### src/rtl/mem_arbiter.sv
// Two-port round-robin memory bus arbiter with bounded-wait abort.
// One requester owns the bus per grant; an IDLE cycle separates grants.
module mem_arbiter #(
  parameter int WIDTH   = 16,
  parameter int TIMEOUT = 255,
  parameter int TO_BITS = 8
) (
  input  logic             clock,
  input  logic             reset,
  input  logic             req0_read,
  input  logic             req0_write,
  input  logic [WIDTH-1:0] req0_addr,
  input  logic [WIDTH-1:0] req0_wdata,
  output logic             ack0,
  input  logic             req1_read,
  input  logic             req1_write,
  input  logic [WIDTH-1:0] req1_addr,
  input  logic [WIDTH-1:0] req1_wdata,
  output logic             ack1,
  output logic [WIDTH-1:0] rdata,
  output logic             mem_read,
  output logic             mem_write,
  output logic [WIDTH-1:0] mem_addr,
  output logic [WIDTH-1:0] mem_wdata,
  input  logic             mem_ack,
  input  logic [WIDTH-1:0] mem_rdata,
  output logic [1:0]       grant,
  output logic [1:0]       state,
  output logic             timeout_err
);

  typedef enum logic [1:0] {
    IDLE   = 2'd0,
    GRANT0 = 2'd1,
    GRANT1 = 2'd2,
    UNUSED = 2'd3
  } state_t;

  localparam logic [TO_BITS-1:0] TO_VAL = TO_BITS'(TIMEOUT);

  state_t             r_state, w_state_next;
  logic               r_last, w_last_next;
  logic [TO_BITS-1:0] r_cnt, w_cnt_next;
  logic               r_to_err, w_to_err_next;

  logic               w_v0, w_v1;
  logic               w_granted, w_port;
  logic               w_sel_rd, w_sel_wr, w_sel_valid;
  logic [WIDTH-1:0]   w_sel_addr, w_sel_wdata;

  assign w_v0 = req0_read | req0_write;
  assign w_v1 = req1_read | req1_write;

  // Granted-port input mux; shared by both GRANT states.
  assign w_granted   = (r_state == GRANT0) || (r_state == GRANT1);
  assign w_port      = (r_state == GRANT1);
  assign w_sel_rd    = w_port ? req1_read  : req0_read;
  assign w_sel_wr    = w_port ? req1_write : req0_write;
  assign w_sel_addr  = w_port ? req1_addr  : req0_addr;
  assign w_sel_wdata = w_port ? req1_wdata : req0_wdata;
  assign w_sel_valid = w_sel_rd | w_sel_wr;

  always_ff @(posedge clock or posedge reset) begin
    if (reset) begin
      r_state  <= IDLE;
      r_last   <= 1'b1;
      r_cnt    <= '0;
      r_to_err <= 1'b0;
    end else begin
      r_state  <= w_state_next;
      r_last   <= w_last_next;
      r_cnt    <= w_cnt_next;
      r_to_err <= w_to_err_next;
    end
  end

  always_comb begin
    w_state_next  = r_state;
    w_last_next   = r_last;
    w_cnt_next    = r_cnt;
    w_to_err_next = 1'b0;
    case (r_state)
      IDLE: begin
        w_cnt_next = '0;
        if (w_v0 && w_v1)
          w_state_next = r_last ? GRANT0 : GRANT1;
        else if (w_v0)
          w_state_next = GRANT0;
        else if (w_v1)
          w_state_next = GRANT1;
      end
      GRANT0, GRANT1: begin
        if (mem_ack) begin
          w_state_next = IDLE;
          w_last_next  = w_port;
        end else if (!w_sel_valid) begin
          w_state_next = IDLE;
        end else if (r_cnt == TO_VAL) begin
          // Abort but record this port as the winner so a waiting peer goes first.
          w_state_next  = IDLE;
          w_last_next   = w_port;
          w_to_err_next = 1'b1;
        end else if (r_cnt != {TO_BITS{1'b1}}) begin
          w_cnt_next = r_cnt + TO_BITS'(1);
        end
      end
      default: w_state_next = IDLE;
    endcase
  end

  assign mem_write   = w_granted & w_sel_wr;
  assign mem_read    = w_granted & w_sel_rd & ~w_sel_wr;
  assign mem_addr    = w_granted ? w_sel_addr  : '0;
  assign mem_wdata   = w_granted ? w_sel_wdata : '0;
  assign ack0        = (r_state == GRANT0) & mem_ack;
  assign ack1        = (r_state == GRANT1) & mem_ack;
  assign rdata       = mem_rdata;
  assign grant       = {r_state == GRANT1, r_state == GRANT0};
  assign state       = r_state;
  assign timeout_err = r_to_err;

endmodule

### config.mk
export PLATFORM = ihp-sg13g2
export DESIGN_NAME = mem_arbiter
export DESIGN_NICKNAME = d
export VERILOG_FILES = /design/src/rtl/mem_arbiter.sv
export SDC_FILE = /design/constraint.sdc
export NUM_CORES = 1
export LEC_CHECK = 0
export ABC_AREA = 0
export ABC_CLOCK_PERIOD_IN_PS = 1200
export BUFFER_PORTS_ARGS = -buffer_cell sg13g2_buf_2
export CORE_MARGIN = 20
export CORE_UTILIZATION = 37
export CTS_CLUSTER_SIZE = 4
export DETAILED_ROUTE_END_ITERATION = 16
export PLACE_DENSITY_LB_ADDON = 0.25
export SYNTH_ARGS = -nofsm -noshare
export SYNTH_HDL_FRONTEND = slang
export SYNTH_SLANG_ARGS = --single-unit
### constraint.sdc
create_clock -name clock -period 1.2 [get_ports clock]
set_input_delay 0.18 -clock clock [delete_from_list [all_inputs] [get_ports clock]]
set_output_delay 0.18 -clock clock [all_outputs]
set_load 0.01 [all_outputs]
==> results of run 1 <==
[power by group]
part	switching, uW	internal [uW]
registers	57.9	659
logic	906	886
clock network	77.0	91.8
total	1040	1640
[tightest hold or removal path, delay by kind of cell]
family | cells | cell delay (ps)
compound gates | 1 | 50
buf+inv | 1 | 60
simple gates | 2 | 110
[layer usage]
layer | global-route usage, % | vias to the layer above | part of all wire (%)
Metal3 | 10.2 | 66 | 37
Metal4 | 0.224 | 0 | 4.8
Metal5 | 0 | - | 0
Metal1 | - | 826 | -
Metal2 | 22.0 | 737 | 58
[per-stage QoR]
step	setup slack [ps]	utilization [%]	cell area, um2	power, uW	setup TNS (ps)
detailed placement	49.6	59.5	2990	2270	0
floorplan	74.8	-	2050	1590	0
finish	22.4	63.5	3190	2680	0
global placement	67.3	59.5	2990	2270	0
CTS	-10.1	61.6	3100	2540	-10.1
global route	-28.4	63.5	3190	2850	-76.0
[cell type report]
class                      count  area, um2  area share [%]
sequential                    12        591            18.5
timing repair buffer         133       1280            40.1
inverter                      40        225            7.05
clock buffer                   3       43.5            1.36
multi-input combinational    102       1050            32.9
[placed cells by master (no fill, tap or decap), types with 2 or more instances in the layout]
master	n
dfrbpq_2	2
nor2b_1	2
a21o_1	3
mux2_1	2
and3_1	2
nand3b_1	2
nor2_1	9
a21oi_1	6
nand4_1	2
nand3_1	5
buf_8	5
nor3_1	4
or2_1	3
nand2b_1	2
buf_4	6
and2_1	2
o21ai_1	7
nand2_1	7
inv_1	38
dfrbpq_1	10
a22oi_1	35
buf_2	117
buf_1	8
[how the worst max path moves through the flow]
| stage | startpoint | end | slack, ps | depth (start not counted) |
|---|---|---|---|---|
| floorplan | state[0] | r_cnt[3] | 70 | 6 |
| global placement | state[0] | mem_wdata[11] | 70 | 7 |
| detailed placement | state[0] | r_cnt[2] | 50 | 6 |
| CTS | state[0] | r_cnt[2] | -10 | 7 |
| global route | state[0] | r_cnt[0] | -30 | 7 |
| finish | state[0] | r_cnt[0] | 20 | 7 |
[kinds of logic (layout without fill, tap and decap cells)]
group,Yosys count,after routing,synth area share [%]
buffers and inverters,64,176,20.3
AO/OA/AOI/OAI,52,52,26.9
AND/OR/NAND/NOR,47,47,21.4
flip-flops,12,12,28.7
multiplexers,3,3,2.66
[timing repair]
item | CTS | global route
setup buffers | 2 | 3
pin swaps | 2 | 1
resized for setup | 14 | 12
setup endpoints to repair | 26 | 35
hold buffers | 0 | 0
[registers in the layout, summed over array words and instances (netlist names)]
name and cells:
r_cnt 8, state 2, r_last 1, timeout_err 1
==> run_results.csv, run 1 <==
group,metric,value,unit
outcome,status,"finished, final reports clean",
yosys,syn_inst,178,
worst_setup_path,crit_chain,"nand2b_2 > buf_1 > mux2_2 > nor3_2 > buf_2 > nor2_1 > mux2_1",
min_path,hp-class,"primary input to flip-flop",
global_routing,globalRouteOverflowTotal,0,
route,metal2Wirelength,4350,um
route,post_drt_wl_per_cell,25.7,um
floorplan,taps,0,
cts,cts_tree,"built",
cts,cts_buffers,3,
route,dr.pass1.iters,4,
worst_setup_path,rr_worst_depth,7,
timing,timing.final.crit_share,98.1,%
timing,finalHoldViolCount,0,
route,drtIter0Drc,71,
power_and_ir_drop,p_per_area,839,nW/um2
worst_setup_path,critical_path_class,"flip-flop to flip-flop",
worst_setup_path,worstPathArrival,1230,ps
yosys,ys_top_cells_by_area,"dfrbpq_1 29%, a22oi_1 19%, inv_1 10%",
final_layout,final_cells,290,
placement,io_buffers,111,
power_and_ir_drop,ir_drop,0.00901,V
min_path,hold_depth,4,
worst_setup_path,cp_slowest_cell,"dfrbpq_2",
route,metal4_length,359,um
timing,post-route-min-period,1180,ps
final_layout,num_antenna_cells,0,
cts,root_buffer,"buf_4",
worst_setup_path,crit_buf_inv,2,
placement,gp_congestion,0.638,
timing,slew_viol_final,0,
yosys,yosysTopAreaCell,"dfrbpq_1",
global_routing,antenna_found_initial,0,
worst_setup_path,r2r_setup_slack,20,ps
worst_setup_path,rr_endpoint,"r_cnt[0]",
timing,fin_hold_ws,274,ps
floorplan,dieWidth,114,um
min_path,min_from,"mem_ack",
global_routing,grt.total_usage,7.72,%
yosys,synth.avg_cell_area,11.5,um2
floorplan,die_y,114,um
cts,clk_pin_slew,40,ps
yosys,syn_nets,265,
timing,skew,1.75,ps
global_routing,grt_pass1_wl,10500,um
worst_setup_path,worstReg2RegStart,"state[0]",
floorplan,dieArea,13100,um2
worst_setup_path,cp_top_family,"multiplexers",
floorplan,ios,144,
power_and_ir_drop,power.leakage,0.136,uW
global_routing,grt_pass1_vias,1493,
final_layout,drive_gt1_share,47.6,%
timing,setup_violations,0,
route,ant_nets,0,
worst_setup_path,critPathLaunchType,"flip-flop",
placement,post-place-cells,282,
route,drt_drc_violations_left,0,
worst_setup_path,slowest_delay,210,ps
worst_setup_path,crit_required,1250,ps
cts,clk_latency,170,ps
timing,drv_fanout,0,
yosys,synth_most_common_cell,"inv_1",
yosys,synth.distinct_cells,29,
cts,htreeDepth,1,
yosys,synth_ff_type,"dfrbpq_1",
yosys,yosysWarnings,1,
yosys,syn_area,2050,um2
yosys,synth_top_cell_area_share,28.7,%
route,wl,7460,um
route,viasPerCell,5.62,
cts,cts_max_path_buffers,2,
route,wl_metal3,2750,um
timing,tightestPinTransition,238,ps
cts,cts.sinks,12,
route,vias,1629,
final_layout,fin_nets,379,
timing,slew_headroom,90.5,%
final_layout,fillers,292,
floorplan,start_util,40.7,%
min_path,hold_end,"r_last",
yosys,ys_ff_latch,12,
floorplan,rows,18,
timing,max_freq,849,MHz
global_routing,grt_max_degree,9,
worst_setup_path,cp_max_fo,6,
placement,place_hpwl,6510,um
yosys,ys_top_cells_by_count,"38 x inv_1, 35 x a22oi_1, 23 x buf_1",
job,cap_viol_max_count,0,
worst_setup_path,end_kind,"flip-flop",
yosys,yosysSeqAreaShare,28.7,%
final_layout,syn2layout_area_growth,55.8,%
floorplan,core,5030,um2
Power figures use the tool's default switching activity.
==> inputs of run 2 (changes only) <==
Settings changed: BUFFER_PORTS_ARGS -buffer_cell sg13g2_buf_2 to -buffer_cell sg13g2_buf_4.
==> run 2 against run 1 <==
- worst hold slack worse by 7.6 ps
- via count decreased by 0.18%
- non-clock buffer count up 2
- final area up 18%
- clock skew rose by 2.8 ps
- die area is the same
- maximum frequency rose by 2.1%
==> run_results.csv, run 2 (synthesis results as in run 1) <==
group,metric,value,unit
worst_setup_path,end_kind,"output pin",
power_and_ir_drop,p_clk_share,5.9,%
global_routing,antenna_found_initial,0,
floorplan,rows,18,
job,cap_viol_max_count,0,
floorplan,start_util,40.7,%
timing,slew_viol_final,0,
global_routing,grt_max_degree,9,
floorplan,die_y,114,um
route,dr.pass1.iters,4,
route,post_drt_wl_per_cell,27.9,um
cts,root_buffer,"buf_4",
worst_setup_path,slowest_delay,200,ps
global_routing,grt_util_metal2,25.3,%
route,vias,1626,
cts,cts_max_path_buffers,2,
timing,drv_fanout,0,
power_and_ir_drop,power.leakage,0.116,uW
final_layout,drive_gt1_share,46.9,%
power_and_ir_drop,comb_power_share,70.2,%
power_and_ir_drop,swShare,37.1,%
global_routing,grt_pass1_vias,1559,
placement,io_buffers,111,
timing,fin_tns_setup,0,ps
cts,htreeDepth,1,
worst_setup_path,crit_chain,"inv_1 > nand2_2 > inv_2 > buf_4 > buf_1 > a22oi_1 > inv_1 > buf_4",
worst_setup_path,crit_buf_inv,6,
min_path,hold_depth,4,
power_and_ir_drop,power,2980,uW
outcome,status,"finished, final reports clean",
global_routing,busiest_layer,"Metal2",
final_layout,fin_nets,381,
placement,place_hpwl,7090,um
placement,post-place-cells,282,
power_and_ir_drop,p_per_area,790,nW/um2
final_layout,design_area,3780,um2
power_and_ir_drop,seqPwrFrac,23.8,%
floorplan,dieArea,13100,um2
route,drtIter0Drc,80,
final_layout,largest_reg_flops,8,
final_layout,final_cells,292,
worst_setup_path,cp_max_fo,8,
power_and_ir_drop,switchingPower,1110,uW
final_layout,layout_common_cells,"119 x buf_4, 38 x inv_1, 35 x a22oi_1",
timing,slew_headroom,89.5,%
floorplan,ios,144,
floorplan,core,5030,um2
cts,hold_buffers,0,
worst_setup_path,worstPathArrival,970,ps
timing,fin_hold_ws,267,ps
timing,tightestPinTransition,263,ps
cts,cts_buffers,3,
global_routing,grt.total_usage,8.67,%
min_path,hold_end,"r_last",
route,viasPerCell,5.57,
power_and_ir_drop,ir_drop,0.0360,V
timing,finalHoldViolCount,0,
power_and_ir_drop,internal-power,1870,uW
cts,cts_tree,"built",
worst_setup_path,critical_path_class,"flip-flop to output pin",
worst_setup_path,r2r_setup_slack,50,ps
route,drt_drc_violations_left,0,
global_routing,grt_pass1_wl,11800,um
floorplan,dieWidth,114,um
final_layout,regMostFlops,"r_cnt",
worst_setup_path,critPathLaunchType,"flip-flop",
timing,setup_violations,0,
final_layout,fillers,240,
worst_setup_path,crit_required,1020,ps
placement,gp_congestion,0.658,
worst_setup_path,rr_worst_depth,7,
final_layout,final_common_cell,"buf_4",
worst_setup_path,cp_top_family,"buffers and inverters",
worst_setup_path,cp_slowest_cell,"dfrbpq_2",
global_routing,metal4_usage,0.299,%
route,ant_nets,0,
worst_setup_path,worstReg2RegStart,"state[0]",
final_layout,syn2layout_area_growth,84.3,%
timing,timing.final.crit_share,96.1,%
cts,cts.sinks,12,
min_path,hp-class,"primary input to flip-flop",
cts,clk_pin_slew,50,ps
timing,skew,4.57,ps
min_path,min_from,"mem_ack",
final_layout,num_antenna_cells,0,
worst_setup_path,rr_endpoint,"r_cnt[0]",
timing,max_freq,867,MHz
timing,post-route-min-period,1150,ps
floorplan,taps,0,
cts,clk_latency,170,ps
timing,grt_setup_unrepaired,"yes",
global_routing,grtUsagemetal3,10.9,%
placement,place_area,3600,um2
global_routing,globalRouteOverflowTotal,0,
route,wl,8150,um
## run 2: what timing repair did
action	in CTS	in global routing
endpoints found under the setup margin	31	39
resized for setup	12	10
pin swaps	0	3
setup buffers	2	5
## run 2: power groups by stage
stage | registers (uW) | clock network, uW | logic, uW
finish | 711 | 177 | 2090
detailed placement | 711 | 0 | 1910
floorplan | 717 | 0 | 878
CTS | 704 | 178 | 1990
global route | 720 | 193 | 2250
global placement | 708 | 0 | 1880
## run 2: area by class of cell
cell class / instances / area (um2) / area share (%)
inverter: 40 / 225 / 5.96
sequential: 12 / 591 / 15.7
timing repair buffer: 135 / 1870 / 49.4
multi-input combinational: 102 / 1050 / 27.8
clock buffer: 3 / 43.5 / 1.15
## run 2: metrics by stage
step / setup slack [ps] / util, %
floorplan: 74.8 / -
global placement: 83.6 / 71.5
detailed placement: 50.1 / 71.5
CTS: 15.0 / 73.5
global route: -26.9 / 75.1
finish: 46.4 / 75.1
## run 2: worst register-to-register path: stages, from the launching register on
cell and delay [ps]:
dfrbpq_2 200, nand2b_2 110, buf_1 90, mux2_2 200, nor3_2 150, buf_2 120
nor2_1 30, mux2_1 120
## run 2: worst max path at each step
stage | from | to | slack (ps) | depth (start not counted)
2_1_floorplan | state[0] | r_cnt[3] | 70 | 6
5_1_grt | r_cnt[1] | r_cnt[1] | -30 | 6
3_5_place_dp | state[1] | mem_wdata[7] | 50 | 8
3_3_place_gp | state[0] | r_cnt[2] | 80 | 7
6_report | state[1] | mem_addr[15] | 50 | 8
4_1_cts | state[1] | mem_addr[2] | 20 | 8
## run 2: layer usage
layer	vias to the layer above	wire length, um
Metal1	832	-
Metal4	0	218
Metal3	48	2910
Metal2	746	5020
Metal5	-	0
==> inputs of run 3 (changes only) <==
Settings changed: REMOVE_ABC_BUFFERS from default to 1.
==> run 3 against run 2 <==
- final area up 1.8%
- maximum frequency up 0.48%
- flip-flop and latch count unchanged
- non-clock buffer count unchanged
- register-to-register slack about the same
- first-iteration DRC count down 24%
- global-route usage up 0.43 points
- power up 2.4%
- core utilization up 1.3 points
- via count down 0.80%
==> run_results.csv, run 3 (synthesis results as in run 1) <==
group,metric,value,unit
outcome,status,"finished, final reports clean",
final_layout,fin_util,76.4,%
placement,gp_congestion,0.680,
cts,clk_latency,170,ps
route,drtIter0Drc,61,
route,vias,1613,
power_and_ir_drop,power.leakage,0.119,uW
global_routing,grt_pass1_vias,1635,
floorplan,dieWidth,114,um
timing,drv_fanout,0,
cts,htreeDepth,1,
global_routing,antenna_found_initial,0,
cts,cts_max_path_buffers,2,
floorplan,taps,0,
floorplan,core,5030,um2
final_layout,largest_reg_flops,8,
final_layout,num_antenna_cells,0,
route,drt_drc_violations_left,0,
worst_setup_path,critPathLaunchType,"flip-flop",
timing,finalHoldViolCount,0,
global_routing,globalRouteOverflowTotal,0,
timing,fin_hold_ws,256,ps
power_and_ir_drop,comb_power_share,71.2,%
worst_setup_path,critical_path_class,"flip-flop to flip-flop",
power_and_ir_drop,seqPwrFrac,23.3,%
timing,slew_headroom,89.9,%
route,dr.pass1.iters,4,
final_layout,regMostFlops,"r_cnt",
power_and_ir_drop,p_clk_share,5.5,%
final_layout,final_common_cell,"buf_4",
timing,setup_violations,0,
power_and_ir_drop,ir_drop,0.00658,V
route,wl,8570,um
timing,tightestPinTransition,252,ps
cts,cts_buffers,3,
power_and_ir_drop,internal-power,1960,uW
cts,root_buffer,"buf_4",
power_and_ir_drop,switchingPower,1090,uW
placement,place_hpwl,7400,um
final_layout,fin_nets,381,
placement,post-place-cells,283,
min_path,hp-class,"primary input to flip-flop",
global_routing,grt_pass1_wl,12400,um
cts,clk_pin_slew,40,ps
final_layout,layout_common_cells,"116 x buf_4, 38 x inv_1, 35 x a22oi_1",
floorplan,ios,144,
route,ant_nets,0,
route,post_drt_wl_per_cell,29.4,um
power_and_ir_drop,power,3050,uW
timing,skew,4.67,ps
route,viasPerCell,5.52,
floorplan,rows,18,
final_layout,final_cells,292,
floorplan,dieArea,13100,um2
final_layout,fillers,214,
floorplan,die_y,114,um
final_layout,syn2layout_area_growth,87.6,%
timing,post-route-min-period,1150,ps
global_routing,grt.total_usage,9.10,%
cts,cts_tree,"built",
worst_setup_path,end_kind,"flip-flop",
worst_setup_path,worstPathArrival,1190,ps
worst_setup_path,crit_required,1240,ps
power_and_ir_drop,p_per_area,795,nW/um2
job,cap_viol_max_count,0,
cts,cts.sinks,12,
global_routing,grt_max_degree,9,
worst_setup_path,cp_max_fo,8,
timing,timing.final.crit_share,95.7,%
floorplan,start_util,40.7,%
timing,max_freq,871,MHz
power_and_ir_drop,swShare,35.8,%
final_layout,drive_gt1_share,46.9,%
placement,io_buffers,111,
timing,fin_tns_setup,0,ps
timing,slew_viol_final,0,
==> run 3: metal layers <==
layer | routed length, um | share of wire (%) | GRT usage (%) | vias up
Metal1 | - | - | - | 831
Metal2 | 4000 | 47 | 19.6 | 753
Metal3 | 4460 | 52 | 17.0 | 29
Metal4 | 107 | 1.2 | 0 | 0
Metal5 | 0 | 0 | 0 | -
==> run 3: area by class of cell <==
type,instances,area [um2],area share [%]
Clock buffer,3,43.5,1.13
Inverter,40,229,5.95
Multi-Input combinational cell,102,1050,27.3
Sequential cell,12,591,15.4
Timing Repair Buffer,135,1930,50.2
==> run 3: worst max-delay path, stage by stage (launching register included) <==
cell      delay [ps]
dfrbpq_2         210
nand2b_2         110
buf_2            100
mux2_2           200
nor2_2           140
buf_1            120
a21oi_1           60
nor3_1            80
==> run 3: repair_timing <==
item	4_1_cts	5_1_grt
setup buffers	1	5
pin swaps	3	5
hold buffers	0	0
endpoints found under the setup margin	31	37
resized for setup	14	14
endpoints found under the hold margin	0	0
==> run 3: power by group through the flow <==
stage / Sequential [uW] / Clock (uW) / Combinational [uW]
2_1_floorplan: 726 / 0 / 775
4_1_cts: 707 / 174 / 1990
6_report: 710 / 168 / 2180
5_1_grt: 718 / 192 / 2340
3_3_place_gp: 707 / 0 / 1870
3_5_place_dp: 709 / 0 / 1900
==> run 3: final timing paths <==
check                      startpoint       end  slack, ps  depth (start not counted)
max reg2reg                  state[0]  r_cnt[5]         50                          7
min reg2reg                  r_cnt[7]  r_cnt[7]        310                          2
min in group asynchronous       reset  state[0]        300                          2
max                          state[0]  r_cnt[5]         50                          7
max in group asynchronous       reset  r_cnt[0]        700                          3
min                           mem_ack    r_last        260                          4
==> run 3: per-stage QoR <==
stage                     cell area, um2  setup slack (ps)
final                               3840              51.9
after global routing                3840             -8.74
after CTS                           3710             -7.83
after detailed placement            3610              75.1
after global placement              3610              86.6
after floorplan                     1860              -110
